### config.mk
export PLATFORM = ihp-sg13g2
export DESIGN_NAME = echo_detector
export DESIGN_NICKNAME = d
export VERILOG_FILES = /design/src/rtl/echo_detector.sv
export SDC_FILE = /design/constraint.sdc
export NUM_CORES = 1
export LEC_CHECK = 0
export BUFFER_PORTS_ARGS = -buffer_cell sg13g2_buf_2
export CAP_MARGIN = 25
export CORE_MARGIN = 22
export CORE_UTILIZATION = 35
export DETAILED_ROUTE_END_ITERATION = 10
export SYNTH_ARGS = -nofsm -noshare
export SYNTH_HDL_FRONTEND = slang
export SYNTH_SLANG_ARGS = --single-unit
### constraint.sdc
create_clock -name wb_clk_i -period 3.4 [get_ports wb_clk_i]
set_clock_uncertainty 0.15 [all_clocks]
set_input_delay 0.51 -clock wb_clk_i [delete_from_list [all_inputs] [get_ports wb_clk_i]]
set_output_delay 0.51 -clock wb_clk_i [all_outputs]
set_load 0.01 [all_outputs]
### src/rtl/echo_detector.sv
// Sonar echo detector: after a trigger, skip a blanking window, then report the first
// run of min_hits consecutive over-threshold samples (index + peak) or a timeout.
module echo_detector #(
    parameter int N     = 16,
    parameter int CNT_W = 16
) (
    input  logic               wb_clk_i,
    input  logic               wb_rst_i,
    input  logic               en_i,
    input  logic               start_i,
    input  logic               valid_i,
    input  logic [2*N-1:0]     data_i,
    input  logic [2*N-1:0]     thr_i,
    input  logic [3:0]         min_hits_i,
    input  logic [CNT_W-1:0]   blank_i,
    input  logic [CNT_W-1:0]   timeout_i,
    output logic               busy_o,
    output logic               done_o,
    output logic               echo_o,
    output logic [CNT_W-1:0]   tof_o,
    output logic [2*N-1:0]     peak_o,
    output logic               irq_o
);
    localparam int W = 2 * N;
    localparam logic [W-1:0]     W_ONE   = 1;
    localparam logic [CNT_W-1:0] C_ONE   = 1;
    localparam logic [W-1:0]     MOST_NEG = {1'b1, {(W-1){1'b0}}};
    localparam logic [W-1:0]     MOST_POS = {1'b0, {(W-1){1'b1}}};

    typedef enum logic [1:0] {IDLE, BLANK, LISTEN, DONE} state_t;

    state_t           state_q, state_d;
    logic [CNT_W-1:0] cnt_q, cnt_d;
    logic [CNT_W-1:0] run_q, run_d;
    logic [3:0]       hits_q, hits_d;
    logic [CNT_W-1:0] tof_q, tof_d;
    logic [W-1:0]     peak_q, peak_d;
    logic             echo_q, echo_d;
    logic             done_q, done_d;
    logic             irq_q, irq_d;

    logic [W-1:0]     mag;
    logic             hit;
    logic [3:0]       need;
    logic [3:0]       hits_inc;
    logic [CNT_W-1:0] cnt_inc;
    logic             to_hit;
    logic             blank_end;

    // Magnitude saturates so the most negative sample still fits in W-1 bits.
    always_comb begin
        if (!data_i[W-1])          mag = data_i;
        else if (data_i == MOST_NEG) mag = MOST_POS;
        else                       mag = ~data_i + W_ONE;
    end

    assign hit       = mag > thr_i;
    assign need      = (min_hits_i == 4'd0) ? 4'd1 : min_hits_i;
    assign hits_inc  = (hits_q == 4'hF) ? 4'hF : hits_q + 4'd1;
    assign cnt_inc   = (&cnt_q) ? cnt_q : cnt_q + C_ONE;
    assign to_hit    = (timeout_i != '0) && (cnt_q == timeout_i - C_ONE);
    assign blank_end = (cnt_q == blank_i - C_ONE);

    always_ff @(posedge wb_clk_i) begin
        if (wb_rst_i) begin
            state_q <= IDLE;
            cnt_q   <= '0;
            run_q   <= '0;
            hits_q  <= '0;
            tof_q   <= '0;
            peak_q  <= '0;
            echo_q  <= 1'b0;
            done_q  <= 1'b0;
            irq_q   <= 1'b0;
        end else begin
            state_q <= state_d;
            cnt_q   <= cnt_d;
            run_q   <= run_d;
            hits_q  <= hits_d;
            tof_q   <= tof_d;
            peak_q  <= peak_d;
            echo_q  <= echo_d;
            done_q  <= done_d;
            irq_q   <= irq_d;
        end
    end

    always_comb begin
        state_d = state_q;
        cnt_d   = cnt_q;
        run_d   = run_q;
        hits_d  = hits_q;
        tof_d   = tof_q;
        peak_d  = peak_q;
        echo_d  = echo_q;
        done_d  = done_q;
        irq_d   = 1'b0;
        if (!en_i) begin
            state_d = IDLE;
        end else if (start_i) begin
            // A sample coinciding with start is dropped on purpose.
            cnt_d   = '0;
            run_d   = '0;
            hits_d  = '0;
            tof_d   = '0;
            peak_d  = '0;
            echo_d  = 1'b0;
            done_d  = 1'b0;
            state_d = (blank_i == '0) ? LISTEN : BLANK;
        end else if (valid_i) begin
            case (state_q)
                BLANK: begin
                    cnt_d = cnt_inc;
                    if (to_hit) begin
                        state_d = DONE;
                        echo_d  = 1'b0;
                        tof_d   = '1;
                        done_d  = 1'b1;
                        irq_d   = 1'b1;
                    end else if (blank_end) begin
                        state_d = LISTEN;
                    end
                end
                LISTEN: begin
                    cnt_d = cnt_inc;
                    if (mag > peak_q) peak_d = mag;
                    if (hit) begin
                        hits_d = hits_inc;
                        if (hits_q == 4'd0) run_d = cnt_q;
                    end else begin
                        hits_d = 4'd0;
                    end
                    // Detection outranks a timeout landing on the same sample.
                    if (hit && (hits_inc >= need)) begin
                        state_d = DONE;
                        echo_d  = 1'b1;
                        tof_d   = (hits_q == 4'd0) ? cnt_q : run_q;
                        done_d  = 1'b1;
                        irq_d   = 1'b1;
                    end else if (to_hit) begin
                        state_d = DONE;
                        echo_d  = 1'b0;
                        tof_d   = '1;
                        done_d  = 1'b1;
                        irq_d   = 1'b1;
                    end
                end
                default: ;
            endcase
        end
    end

    assign busy_o = (state_q == BLANK) || (state_q == LISTEN);
    assign done_o = done_q;
    assign echo_o = echo_q;
    assign tof_o  = tof_q;
    assign peak_o = peak_q;
    assign irq_o  = irq_q;
endmodule

== Yosys cells after proc, flatten, opt, wreduce, memory -nomap -nowiden ==
Cells that the tools add are included.
W data, S select, Z words.

* Add/sub/neg operators: 5
* Multipliers: 0
* Div/mod/pow operators: 0
* $lt $le $gt $ge: 3
* Eq/ne operators: 9
* Shift operators: 0
* Multiplexer cells: 47
* Bitwise operators: 3
* Reductions and logical operators: 23

{| class="wikitable"
|+ Operators by type and width
! cell !! count
|-
| $mux W16 || 13
|-
| $mux W32 || 6
|-
| $gt A32 B32 Y1 || 2
|-
| $add A32 B1 Y32 const B || 1
|-
| $eq A16 B16 Y1 || 2
|-
| $eq A32 B32 Y1 const B || 1
|-
| $not A32 Y32 || 1
|-
| $pmux W16 S2 || 1
|-
| $sub A16 B1 Y16 const B || 2
|-
| $mux W4 || 6
|-
| $add A16 B1 Y16 const B || 1
|-
| $logic_not A16 Y1 || 1
|-
| $reduce_and A16 Y1 || 1
|-
| $reduce_and A4 Y1 || 4
|-
| $reduce_bool A16 Y1 || 1
|-
| $mux W2 || 7
|-
| $mux W1 || 10
|-
| $reduce_bool A2 Y1 || 5
|-
| $logic_not A4 Y1 || 2
|-
| $ne A4 B4 Y1 const B || 2
|-
| $pmux W1 S2 || 3
|-
| $reduce_and A3 Y1 || 2
|-
| $add A4 B1 Y4 const B || 1
|-
| $eq A4 B4 Y1 const B || 1
|-
| 11 further kinds || 14
|}

* Flip-flop bits (word level): 89
* Bits in latches: 0
* Bits in writable memories: 0
* Memory bits (read-only): 0
* Input bits: 105
* Logic and storage cells: 99
* Memories kept: 0

== Longest topological paths before layout ==
Gate-level depths: netlist of run 1.

* Depth after elaboration: 10
* Depth in mapped cells: 20
* Gate-level depth less buffers: 12

== Worst setup path after synthesis of run 1 ==
No wires, ideal clock.

* Kind: input to register
* Start: input data_i[0]
* End: register tof_q[3] (netlist: tof_o[3])
* Setup time: 0.138 ns
* Data arrival time: 2.797 ns
* Required time: 3.112 ns
* Setup slack: 0.315 ns
* Stages on the path: 17
* Path through: buf_8 -> or4_1 -> buf_2 -> nor4_2 -> a21oi_1 -> nor4_2 -> xnor2_1 -> and3_1 -> nand4_1 -> nor4_2 -> nor4_1 -> a221oi_1 -> buf_4 -> a22oi_1 -> buf_4 -> buf_8 -> a221oi_1

* Cells in the longest elaborated chain, start to end: 10
* Elaborated cells on any way between the ends: 11
* Those cells by class: add/sub (1); order compare (1); eq/ne (1); mux (6); bitwise (1); reduce/logical (1)

{| class="wikitable"
|+ Ends and longest elaborated chain
! item !! line !! text
|-
| from (decl) || 12 || <nowiki>input logic [2*N-1:0] data_i,</nowiki>
|-
| $not A32 Y32 || 54 || <nowiki>else mag = ~data_i + W_ONE;</nowiki>
|-
| $add A32 B1 Y32 || 54 ||
|-
| $mux W32 || 53 || <nowiki>else if (data_i == MOST_NEG) mag = MOST_POS;</nowiki>
|-
| $mux W32 (*) || 52 || <nowiki>if (!data_i[W-1]) mag = data_i;</nowiki>
|-
| $gt A32 B32 Y1 (*) || 57 || <nowiki>assign hit = mag > thr_i;</nowiki>
|-
| $logic_and A1 B1 Y1 (*) || 134 || <nowiki>if (hit && (hits_inc >= need)) begin</nowiki>
|-
| $mux W16 (*) || 134 ||
|-
| $pmux W16 S2 (*) || 111 || <nowiki>case (state_q)</nowiki>
|-
| $mux W16 (*) || 110 || <nowiki>end else if (valid_i) begin</nowiki>
|-
| $mux W16 (*) || 100 || <nowiki>end else if (start_i) begin</nowiki>
|-
| to (signal assigned) || 80 || <nowiki>tof_q <= tof_d;</nowiki>
|-
| to (decl) || 36 || <nowiki>logic [CNT_W-1:0] tof_q, tof_d;</nowiki>
|}

Mark *: on every way between the ends. The rest lies on a longest branch, timed or not. The select of a mux whose other input is x is not followed.
A chain may end at the register's enable or synchronous reset.

== Worst setup path after layout of run 1 ==
* Start: input data_i[0]
* End: register peak_q[25] (netlist: peak_o[25])

* Cells in the longest elaborated chain, start to end: 8
* Elaborated cells on any way between the ends: 12
* Those cells by class: add/sub (1); order compare (1); eq/ne (1); mux (6); bitwise (1); reduce/logical (2)

{| class="wikitable"
|+ Ends and longest elaborated chain
! item !! line !! text
|-
| $not A32 Y32 || 54 ||
|-
| $add A32 B1 Y32 || 54 ||
|-
| $mux W32 || 53 ||
|-
| $mux W32 (*) || 52 ||
|-
| parallel branches: the longest is 4 deep, another holds $gt A32 B32 Y1 || - ||
|-
| to (signal assigned) || 81 || <nowiki>peak_q <= peak_d;</nowiki>
|-
| to (decl) || 37 || <nowiki>logic [W-1:0] peak_q, peak_d;</nowiki>
|}

Mark *: on every way between the ends. The select of a mux whose other input is x is not followed.

==> results.cfg, run 1 <==
[die]
start_util = 0.352
nWellTaps = 0
dieArea_mm2 = 0.0677
die_x_um = 260
die_h_um = 260
row_count = 57
pin_count = 157
core-area_mm2 = 0.0465

[yosys]
synth_seq_area_share = 0.263
yosys.area_share.xor_xnor = 0.0621
avgSynthCellArea_um2 = 12.6
ys_warn_count = 1
syn_inst = 1295
netlist_top_cells_area = dfrbpq_1 (26%), mux2_1 (6.1%), nor2_1 (6.0%)
syn_area_mm2 = 0.0164
ys_types = 35
synth_top_cell_by_area = dfrbpq_1
yosysTopAreaCellShare = 0.263
ys_ff_latch = 88
synth-compound-area-share = 0.196
synth_comb_area_leader = simple AND/OR/NAND/NOR gates
muxShareOfSynthArea = 0.0633
yosys.area_share.simple = 0.326

[worst_setup_path]
endpoint_kind = register
path_cells = buf_2 -> or4_1 -> nor4_2 -> nand4_1 -> buf_8 -> buf_4 -> and4_1 -> xnor2_1 -> nor4_1 -> nand4_1 -> nor4_2 -> a221oi_1 -> a221oi_1 -> buf_8 -> buf_16 -> buf_1 -> mux2_1
cp_top_family = simple AND/OR/NAND/NOR gates
crit_end = peak_o[25]
critical_path_class = input pin to register
crit_cells = 17
max_stage_delay_ns = 0.26
worst-r2r-cell-count = 11
slowest_stage = or4_1
critPathRequiredTime_ns = 3.44
critPathLaunchType = input pin
cp.arrival_ns = 3.25
setup.worst_path.start = data_i[0]
r2r-end = cnt_q[0]
path_buf_inv = 6
rr_startpoint = cnt_q[1]
cp_max_fo = 8
rrSetupSlack_ns = 0.88

[route]
drtAntennaViolNets = 0
drt_iter0_drc = 519
vias_per_cell = 6.13
drc_errors = 0
wl_per_cell_um = 26.3
drt_pass1_iterations = 5
vias = 9751
drt_wl_total_um = 41900

[clock_tree]
ctsHoldBuffers = 0
ctsRootBufferMaster = buf_8
htreeDepth = 4
clkSinkCount = 88
clock_latency_ns = 0.30
cts_tree = built
cts_buffer_depth = 2
cts_buffers = 17
path_clk_slew_ns = 0.03

[sta]
finalHoldViolCount = 0
drv_fanout = 1
fin_ws_ns = 0.185
slew_violations = 0
max_freq_ghz = 0.311
tightest_slew_ns = 0.624
period_needed_ns = 3.21
fin_crit_sh = 0.945
max_slew_margin = 0.751
finalSetupViolCount = 0

[cells_and_area]
fin_area_mm2 = 0.0195
final_common_cell = buf_2
layout-drive-gt1-share = 0.134
layout-area-overhead-vs-synth_pct = 19.3
diodes = 0
finalNetCount = 1691
fin_cells = 1592
final_cell_mix = buf_2 (168), nor2_1 (136), buf_1 (125), a21oi_1 (106), nand2_1 (92)

[global_route]
grt_max_degree = 17
grt_pass1_wl_um = 64500
grt.total_usage = 0.0801
overflow = 0
antenna_found_initial = 0
grt_pass1_vias = 9678

[status]
violations = fanout limit
status = complete, but fails checks

[power]
power.total_mw = 3.00
seq_power_share = 0.479
pwr_density_cell_mw_per_mm2 = 153
p_int_mw = 2.35
switching_power_uw = 642
p_leak_nw = 1760
p_clk_frac = 0.352
swShare = 0.214
p_comb_frac = 0.169
max-vdd-ir-drop_mv = 2.57

[placement]
dpl_worst_slack_ns = -0.286
place_congestion = 0.535
dp_hpwl_um = 34900
io_buffer_count = 155
place_area_mm2 = 0.0187
dp.cells = 1562

[hold_path]
hp-class = register to register

[run]
cap_violations = 0
==> registers in the layout (all words and copies together) (netlist names), 2 cells and up <==
| signal | count |
|---|---|
| hits_q | 4 |
| run_q | 16 |
| cnt_q | 16 |
| tof_o | 16 |
| peak_o | 31 |
| state_q | 2 |
==> power groups by stage <==
| stage | Clock [mW] | Sequential, mW | Combinational, mW |
|---|---|---|---|
| 2_1_floorplan | 0 | 1.44 | 0.330 |
| 4_1_cts | 1.08 | 1.43 | 0.501 |
| 3_3_place_gp | 0 | 1.45 | 0.491 |
| 6_report | 1.05 | 1.44 | 0.507 |
| 3_5_place_dp | 0 | 1.45 | 0.499 |
| 5_1_grt | 1.12 | 1.44 | 0.560 |
==> metal layers <==
layer	track usage	vias to the layer above	wire [um]
Metal1	-	5113	-
Metal5	0	-	15
Metal2	0.192	4387	21100
Metal4	0.000893	4	1290
Metal3	0.133	247	19400
==> area by class of cell <==
cell class	count	area, um^2
fillers	3034	27000
tie cells	89	646
inverters	70	381
clock buffers	17	749
multi-input cells	1011	10600
flip-flops and latches	88	4310
clock inverters	8	43.5
repair buffers	309	2790
==> cell usage after synthesis (all sizes together) <==
cell / count
nor2: 138
buf: 124
a21oi: 106
nand2: 93
o21ai: 90
dfrbpq: 88
inv: 70
nor2b: 61
a221oi: 57
mux2: 55
nor4: 43
xnor2: 42
nor3: 41
and2: 35
nand3: 29
xor2: 28
a22oi: 27
nand2b: 27
nand4: 26
or2: 25
a21o: 24
or3: 18
nand3b: 14
or4: 13
and3: 11
and4: 7
mux4: 1
tiehi: 1
tielo: 1
==> how the worst min path moves through the flow <==
stage               from        end  cells past startpoint
2_1_floorplan  run_q[11]  run_q[11]                      2
3_3_place_gp      echo_o     echo_o                      2
3_5_place_dp      done_o     done_o                      2
4_1_cts           done_o     done_o                      2
5_1_grt           done_o     done_o                      2
6_report          done_o     done_o                      2
==> metrics by stage <==
stage                     setup TNS, ns   util  hold WS (ns)
final                                 0  0.420         0.141
after global routing            -0.0534  0.420         0.164
after CTS                             0  0.418         0.150
after detailed placement          -7.33  0.401         0.140
after global placement            -2.78  0.401         0.136
after floorplan                       0      -         0.131
==> worst reg2reg max path, stage by stage, from the launching register on <==
cell and delay [ns]:
dfrbpq_1 0.31, and4_1 0.23, and2_1 0.16, and3_1 0.18, and2_1 0.12, nand2_1 0.11, nor3_1 0.22, nand2_1 0.15
o21ai_1 0.30, buf_1 0.25, a22oi_1 0.12, nor2_1 0.09
==> cells by family (layout without fill, tap and decap cells) <==
| family | count (synthesis) | count (layout) |
|---|---|---|
| muxes | 56 | 56 |
| buffers and inverters | 194 | 404 |
| AOI/OAI and AO/OA | 304 | 304 |
| other | 2 | 89 |
| and+or+nand+nor | 581 | 581 |
| xor gates and xnor gates | 70 | 70 |
| DFF | 88 | 88 |
==> timing repair <==
item,in CTS,in global routing
setup endpoints to repair,0,45
gates resized for setup,0,2
setup buffers,0,5
No activity file was read; power rests on OpenSTA's default activity.
==> inputs of run 2 (changes only) <==
- ABC_AREA: default -> 1
==> results.cfg, run 2 <==
[route]
metal4_length_um = 704
drt_iter0_drc = 368
wl_per_cell_um = 21.5
drt_pass1_iterations = 4
dr_wl_metal3_um = 16300
vias_per_cell = 5.27
wl_metal2_um = 18100
drt_wl_total_um = 35100
drtAntennaViolNets = 0
vias = 8611
drc_errors = 0

[power]
max-vdd-ir-drop_mv = 5.66
p_leak_nw = 1450
power.total_mw = 3.17
pwr_density_cell_mw_per_mm2 = 169

[status]
status = complete, but fails checks
violations = fanout limit, setup timing

[sta]
max_slew_margin = 0.794
max_freq_ghz = 0.294
drv_fanout = 1
period_needed_ns = 3.40
fin_ws_ns = -0.00245
finalHoldViolCount = 0
tightest_slew_ns = 0.516
rsz0062_at_grt = yes
finalSetupViolCount = 3
fin_crit_sh = 1.00
slew_violations = 0

[die]
dieArea_mm2 = 0.0609
start_util = 0.355
row_count = 53
die_x_um = 247
die_h_um = 247
nWellTaps = 0
core-area_mm2 = 0.0406
pin_count = 157

[yosys]
synth_seq_area_share = 0.299
yosysTopAreaCellShare = 0.299
syn_inst = 1230
avgSynthCellArea_um2 = 11.7
netlist_top_cells_area = dfrbpq_1 (30%), nand2_1 (12%), xnor2_1 (7.0%)
syn_area_mm2 = 0.0144
yosysMostFrequentCell = nand2_1
synth_common_cells = nand2_1 (236), inv_1 (161), nor2_1 (119), a21oi_1 (103), nand3_1 (93)
ys_warn_count = 1
ys_ff_latch = 88
synth_flop_cell = dfrbpq_1
synth_top_cell_by_area = dfrbpq_1
ys_types = 38

[placement]
io_buffer_count = 155
dp_hpwl_um = 29200
dp.cells = 1586
place_congestion = 0.571

[hold_path]
hp-start = tof_o[6]
hp-class = register to register

[cells_and_area]
multi_input_area_mm2 = 0.00884
finish.utilization = 0.463
largest_register_ffs = 31
seqCellArea_mm2 = 0.00431
diodes = 0
final_common_cell = nand2_1
fin_cells = 1635
layout-area-overhead-vs-synth_pct = 30.6
final_cell_mix = nand2_1 (206), buf_2 (170), inv_1 (166), buf_1 (147), nor2_1 (111)
layout-drive-gt1-share = 0.229
fillers = 2565
finalNetCount = 1734

[worst_setup_path]
slowest_stage = nand4_1
setup.worst_path.start = data_i[1]
cp.arrival_ns = 3.43
cp_max_fo = 8
crit_top_cell = nand2_2
endpoint_kind = register
critical_path_class = input pin to register
critPathLaunchType = input pin
max_stage_delay_ns = 0.18
critPathRequiredTime_ns = 3.43
rr_startpoint = cnt_q[1]

[clock_tree]
htreeDepth = 4
cts_tree = built
clkSinkCount = 88
ctsHoldBuffers = 0
cts_buffer_depth = 2
cts_buffers = 17
ctsRootBufferMaster = buf_8
clock_latency_ns = 0.31
path_clk_slew_ns = 0.03

[global_route]
overflow = 0
grt_max_degree = 17
grt_pass1_vias = 8527
grt_pass1_wl_um = 53000
antenna_found_initial = 0
grt.total_usage = 0.0739

[run]
cap_violations = 0
==> run 2: cell types whose count changed after synthesis, moves of 24 or more <==
| cell | delta |
|---|---|
| nand2_1 | +144 |
| inv_1 | +91 |
| nand3_1 | +64 |
| buf_1 | -60 |
| a221oi_1 | -57 |
| mux2_1 | -54 |
| o21ai_1 | -30 |
| nor4_1 | -27 |
| xnor2_1 | +27 |
| and2_1 | -26 |
| nand2_2 | +26 |
| or2_1 | -24 |
==> run 2: worst max-delay path, delay by kind of cell <==
kind / cells / cell delay (ns)
buf+inv: 10 / 0.85
simple gates: 23 / 2.06
==> run 2: report_power, final <==
group | total [mW] | internal, mW | switching (mW)
registers | 1.48 | 1.46 | 0.0220
clock network | 1.05 | 0.711 | 0.339
logic | 0.638 | 0.290 | 0.348
==> run 2: cells by family (layout without fill, tap and decap cells) <==
group / Yosys count / after routing / synth area share
compound gates: 180 / 180 / 0.117
xor+xnor: 78 / 78 / 0.0787
buf+inv: 220 / 538 / 0.109
flops: 88 / 88 / 0.299
mux: 1 / 1 / 0.00126
other cells: 2 / 89 / 0.00101
simple gates: 661 / 661 / 0.394
==> run 2: cell type report <==
type                    count  share of cell area
clock buffers              17              0.0399
clock inverters             8             0.00232
inverters                 166              0.0490
multi-input cells         920               0.470
flip-flops and latches     88               0.229
tie cells                  89              0.0344
repair buffers            347               0.175
==> run 2: final timing paths <==
check / to / slack [ns] / depth (start not counted)
max reg2reg: cnt_q[12] / 0.86 / 24
max: peak_o[2] / -0.002 / 33
min: tof_o[6] / 0.14 / 2
min reg2reg: tof_o[6] / 0.14 / 2
==> run 2: through the flow <==
step	hold slack (ns)	setup WS, ns	area [um^2]	setup TNS [ns]
6_report	0.139	-0.00245	18800	-0.00284
5_1_grt	0.155	-0.177	18800	-8.23
4_1_cts	0.145	0.0766	18000	0
3_5_place_dp	0.135	-0.245	17200	-13.44
3_3_place_gp	0.127	-0.0733	17200	-1.83
2_1_floorplan	0.117	0.0754	15000	0
==> run 2: timing repair <==
item	4_1_cts	5_1_grt
endpoints found under the setup margin	0	71
gates resized for setup	0	115
setup buffers	0	25
==> run 2: layer usage <==
layer	track usage	part of all wire
Metal2	0.175	0.52
Metal3	0.126	0.46
Metal4	0	0.020
Metal5	0	0.00051
==> inputs of run 3 (changes only) <==
--- a/config.mk
+++ b/config.mk
@@ -9,7 +9,10 @@
 export BUFFER_PORTS_ARGS = -buffer_cell sg13g2_buf_2
 export CAP_MARGIN = 25
+export CELL_PAD_IN_SITES_DETAIL_PLACEMENT = 0
+export CELL_PAD_IN_SITES_GLOBAL_PLACEMENT = 2
 export CORE_MARGIN = 22
-export CORE_UTILIZATION = 35
+export CORE_UTILIZATION = 34
 export DETAILED_ROUTE_END_ITERATION = 10
+export PLACE_DENSITY_LB_ADDON = 0.1
 export SYNTH_ARGS = -nofsm -noshare
 export SYNTH_HDL_FRONTEND = slang
==> constraint.sdc (replaced) <==
create_clock -name wb_clk_i -period 3.4 [get_ports wb_clk_i]
set_clock_uncertainty 0.15 [all_clocks]
set_input_delay 0.68 -clock wb_clk_i [delete_from_list [all_inputs] [get_ports wb_clk_i]]
set_output_delay 0.68 -clock wb_clk_i [all_outputs]
set_load 0.01 [all_outputs]
==> results.cfg, run 3 (synthesized netlist as in run 2, its figures left out) <==
[global_route]
grt.total_usage = 0.0762
overflow = 0
grt_busiest_layer = Metal2
grt_pass1_wl_um = 55300
grt_pass1_vias = 9001
grtUsagemetal2 = 0.185
grt_use_metal4 = 0
grt_max_degree = 17
use_metal3 = 0.126
antenna_found_initial = 0

[clock_tree]
cts_buffer_depth = 2
cts_tree = built
ctsHoldBuffers = 0
ctsRootBufferMaster = buf_8
cts_buffers = 17
clkSinkCount = 88
htreeDepth = 4
path_clk_slew_ns = 0.03
clock_latency_ns = 0.30

[die]
pin_count = 157
dieArea_mm2 = 0.0624
row_count = 54
die_x_um = 250
nWellTaps = 0
core-area_mm2 = 0.0419
die_h_um = 250
start_util = 0.343

[status]
status = complete, but fails checks
violations = fanout limit, setup timing

[sta]
period_needed_ns = 3.55
fin_ws_ns = -0.153
drv_fanout = 1
finalHoldViolCount = 0
tightest_slew_ns = 0.554
max_freq_ghz = 0.281
finalSetupViolCount = 66
rsz0062_at_grt = yes
slew_violations = 0
max_slew_margin = 0.779
fin_crit_sh = 1.05

[route]
drt_wl_total_um = 35800
vias_per_cell = 5.06
drt_pass1_iterations = 4
drt_iter0_drc = 299
vias = 8604
wl_per_cell_um = 21.1
drtAntennaViolNets = 0
drc_errors = 0

[worst_setup_path]
cp_max_fo = 8
critical_path_class = input pin to register
endpoint_kind = register
critPathRequiredTime_ns = 3.43
cp.arrival_ns = 3.59
rrSetupSlack_ns = 0.66
critPathLaunchType = input pin

[cells_and_area]
fin_cells = 1699
finish.utilization = 0.463
layout-area-overhead-vs-synth_pct = 35.0
fillers = 2782
diodes = 0
layout-drive-gt1-share = 0.216
largest_register_ffs = 31
fin_area_mm2 = 0.0194
final_cell_mix = nand2_1 (205), buf_1 (204), buf_2 (173), inv_1 (164), nor2_1 (113)
final_common_cell = nand2_1
finalNetCount = 1798

[hold_path]
hp-class = register to register

[power]
power.total_mw = 3.21
pwr_density_cell_mw_per_mm2 = 165
max-vdd-ir-drop_mv = 4.19
p_leak_nw = 1480

[placement]
dpl_worst_slack_ns = -0.597
dp_hpwl_um = 30300
place_congestion = 0.519
place_area_mm2 = 0.0177
dp.cells = 1648
io_buffer_count = 155

[run]
cap_violations = 0
## run 3: power breakdown
group	internal (mW)	total [mW]	switching (mW)
clock	0.712	1.06	0.346
combinational	0.314	0.667	0.353
sequential	1.46	1.48	0.0242
## run 3: metal layers
metal | routed length, um | share of wire
Metal2 | 19100 | 0.53
Metal3 | 16400 | 0.46
Metal4 | 303 | 0.0085
Metal5 | 0 | 0
## run 3: area by class of cell
class                      count  area [um^2]  share of cell area
multi-input combinational    920         8770               0.451
sequential                    88         4310               0.222
timing repair buffer         411         3990               0.205
inverter                     166          929              0.0478
clock buffer                  17          749              0.0386
tie                           89          646              0.0332
clock inverter                 8         43.5             0.00224
## run 3: critical path, stage by stage
cell and delay, ns:
buf_16 0.06, nor2_2 0.06, nand4_1 0.13, nor3_2 0.12, nand4_1 0.17, nor3_2 0.13, nand4_1 0.12, buf_2 0.11
nor3_2 0.09, nand3_1 0.18, buf_8 0.14, buf_1 0.07, buf_4 0.09, nand2_1 0.06, buf_2 0.10, nor2_1 0.04
nor3_2 0.11, and3_1 0.16, buf_1 0.08, nand4_1 0.22, nor2_1 0.10, nand2b_2 0.11, nand2_2 0.07, buf_2 0.11
buf_2 0.11, nand3_1 0.05, nand2_1 0.05, nor2b_1 0.05
## run 3: stage by stage
stage / hold WS [ns] / setup TNS (ns)
floorplan: 0.117 / -3.31
global placement: 0.134 / -31.72
detailed placement: 0.135 / -32.27
CTS: 0.144 / -13.08
global route: 0.159 / -28.27
finish: 0.140 / -5.80
## run 3: worst paths after layout
kind             start  cells after the start          to
max          data_i[0]                     28  peak_o[23]
min           run_q[7]                      2    run_q[7]
max reg2reg   cnt_q[1]                     23    cnt_q[6]
min reg2reg   run_q[7]                      2    run_q[7]
## run 3: timing repair
action	4_1_cts	5_1_grt
endpoints found under the hold margin	0	0
endpoints found under the setup margin	68	72
pin swaps	14	31
setup buffers	16	12
gates resized for setup	62	48
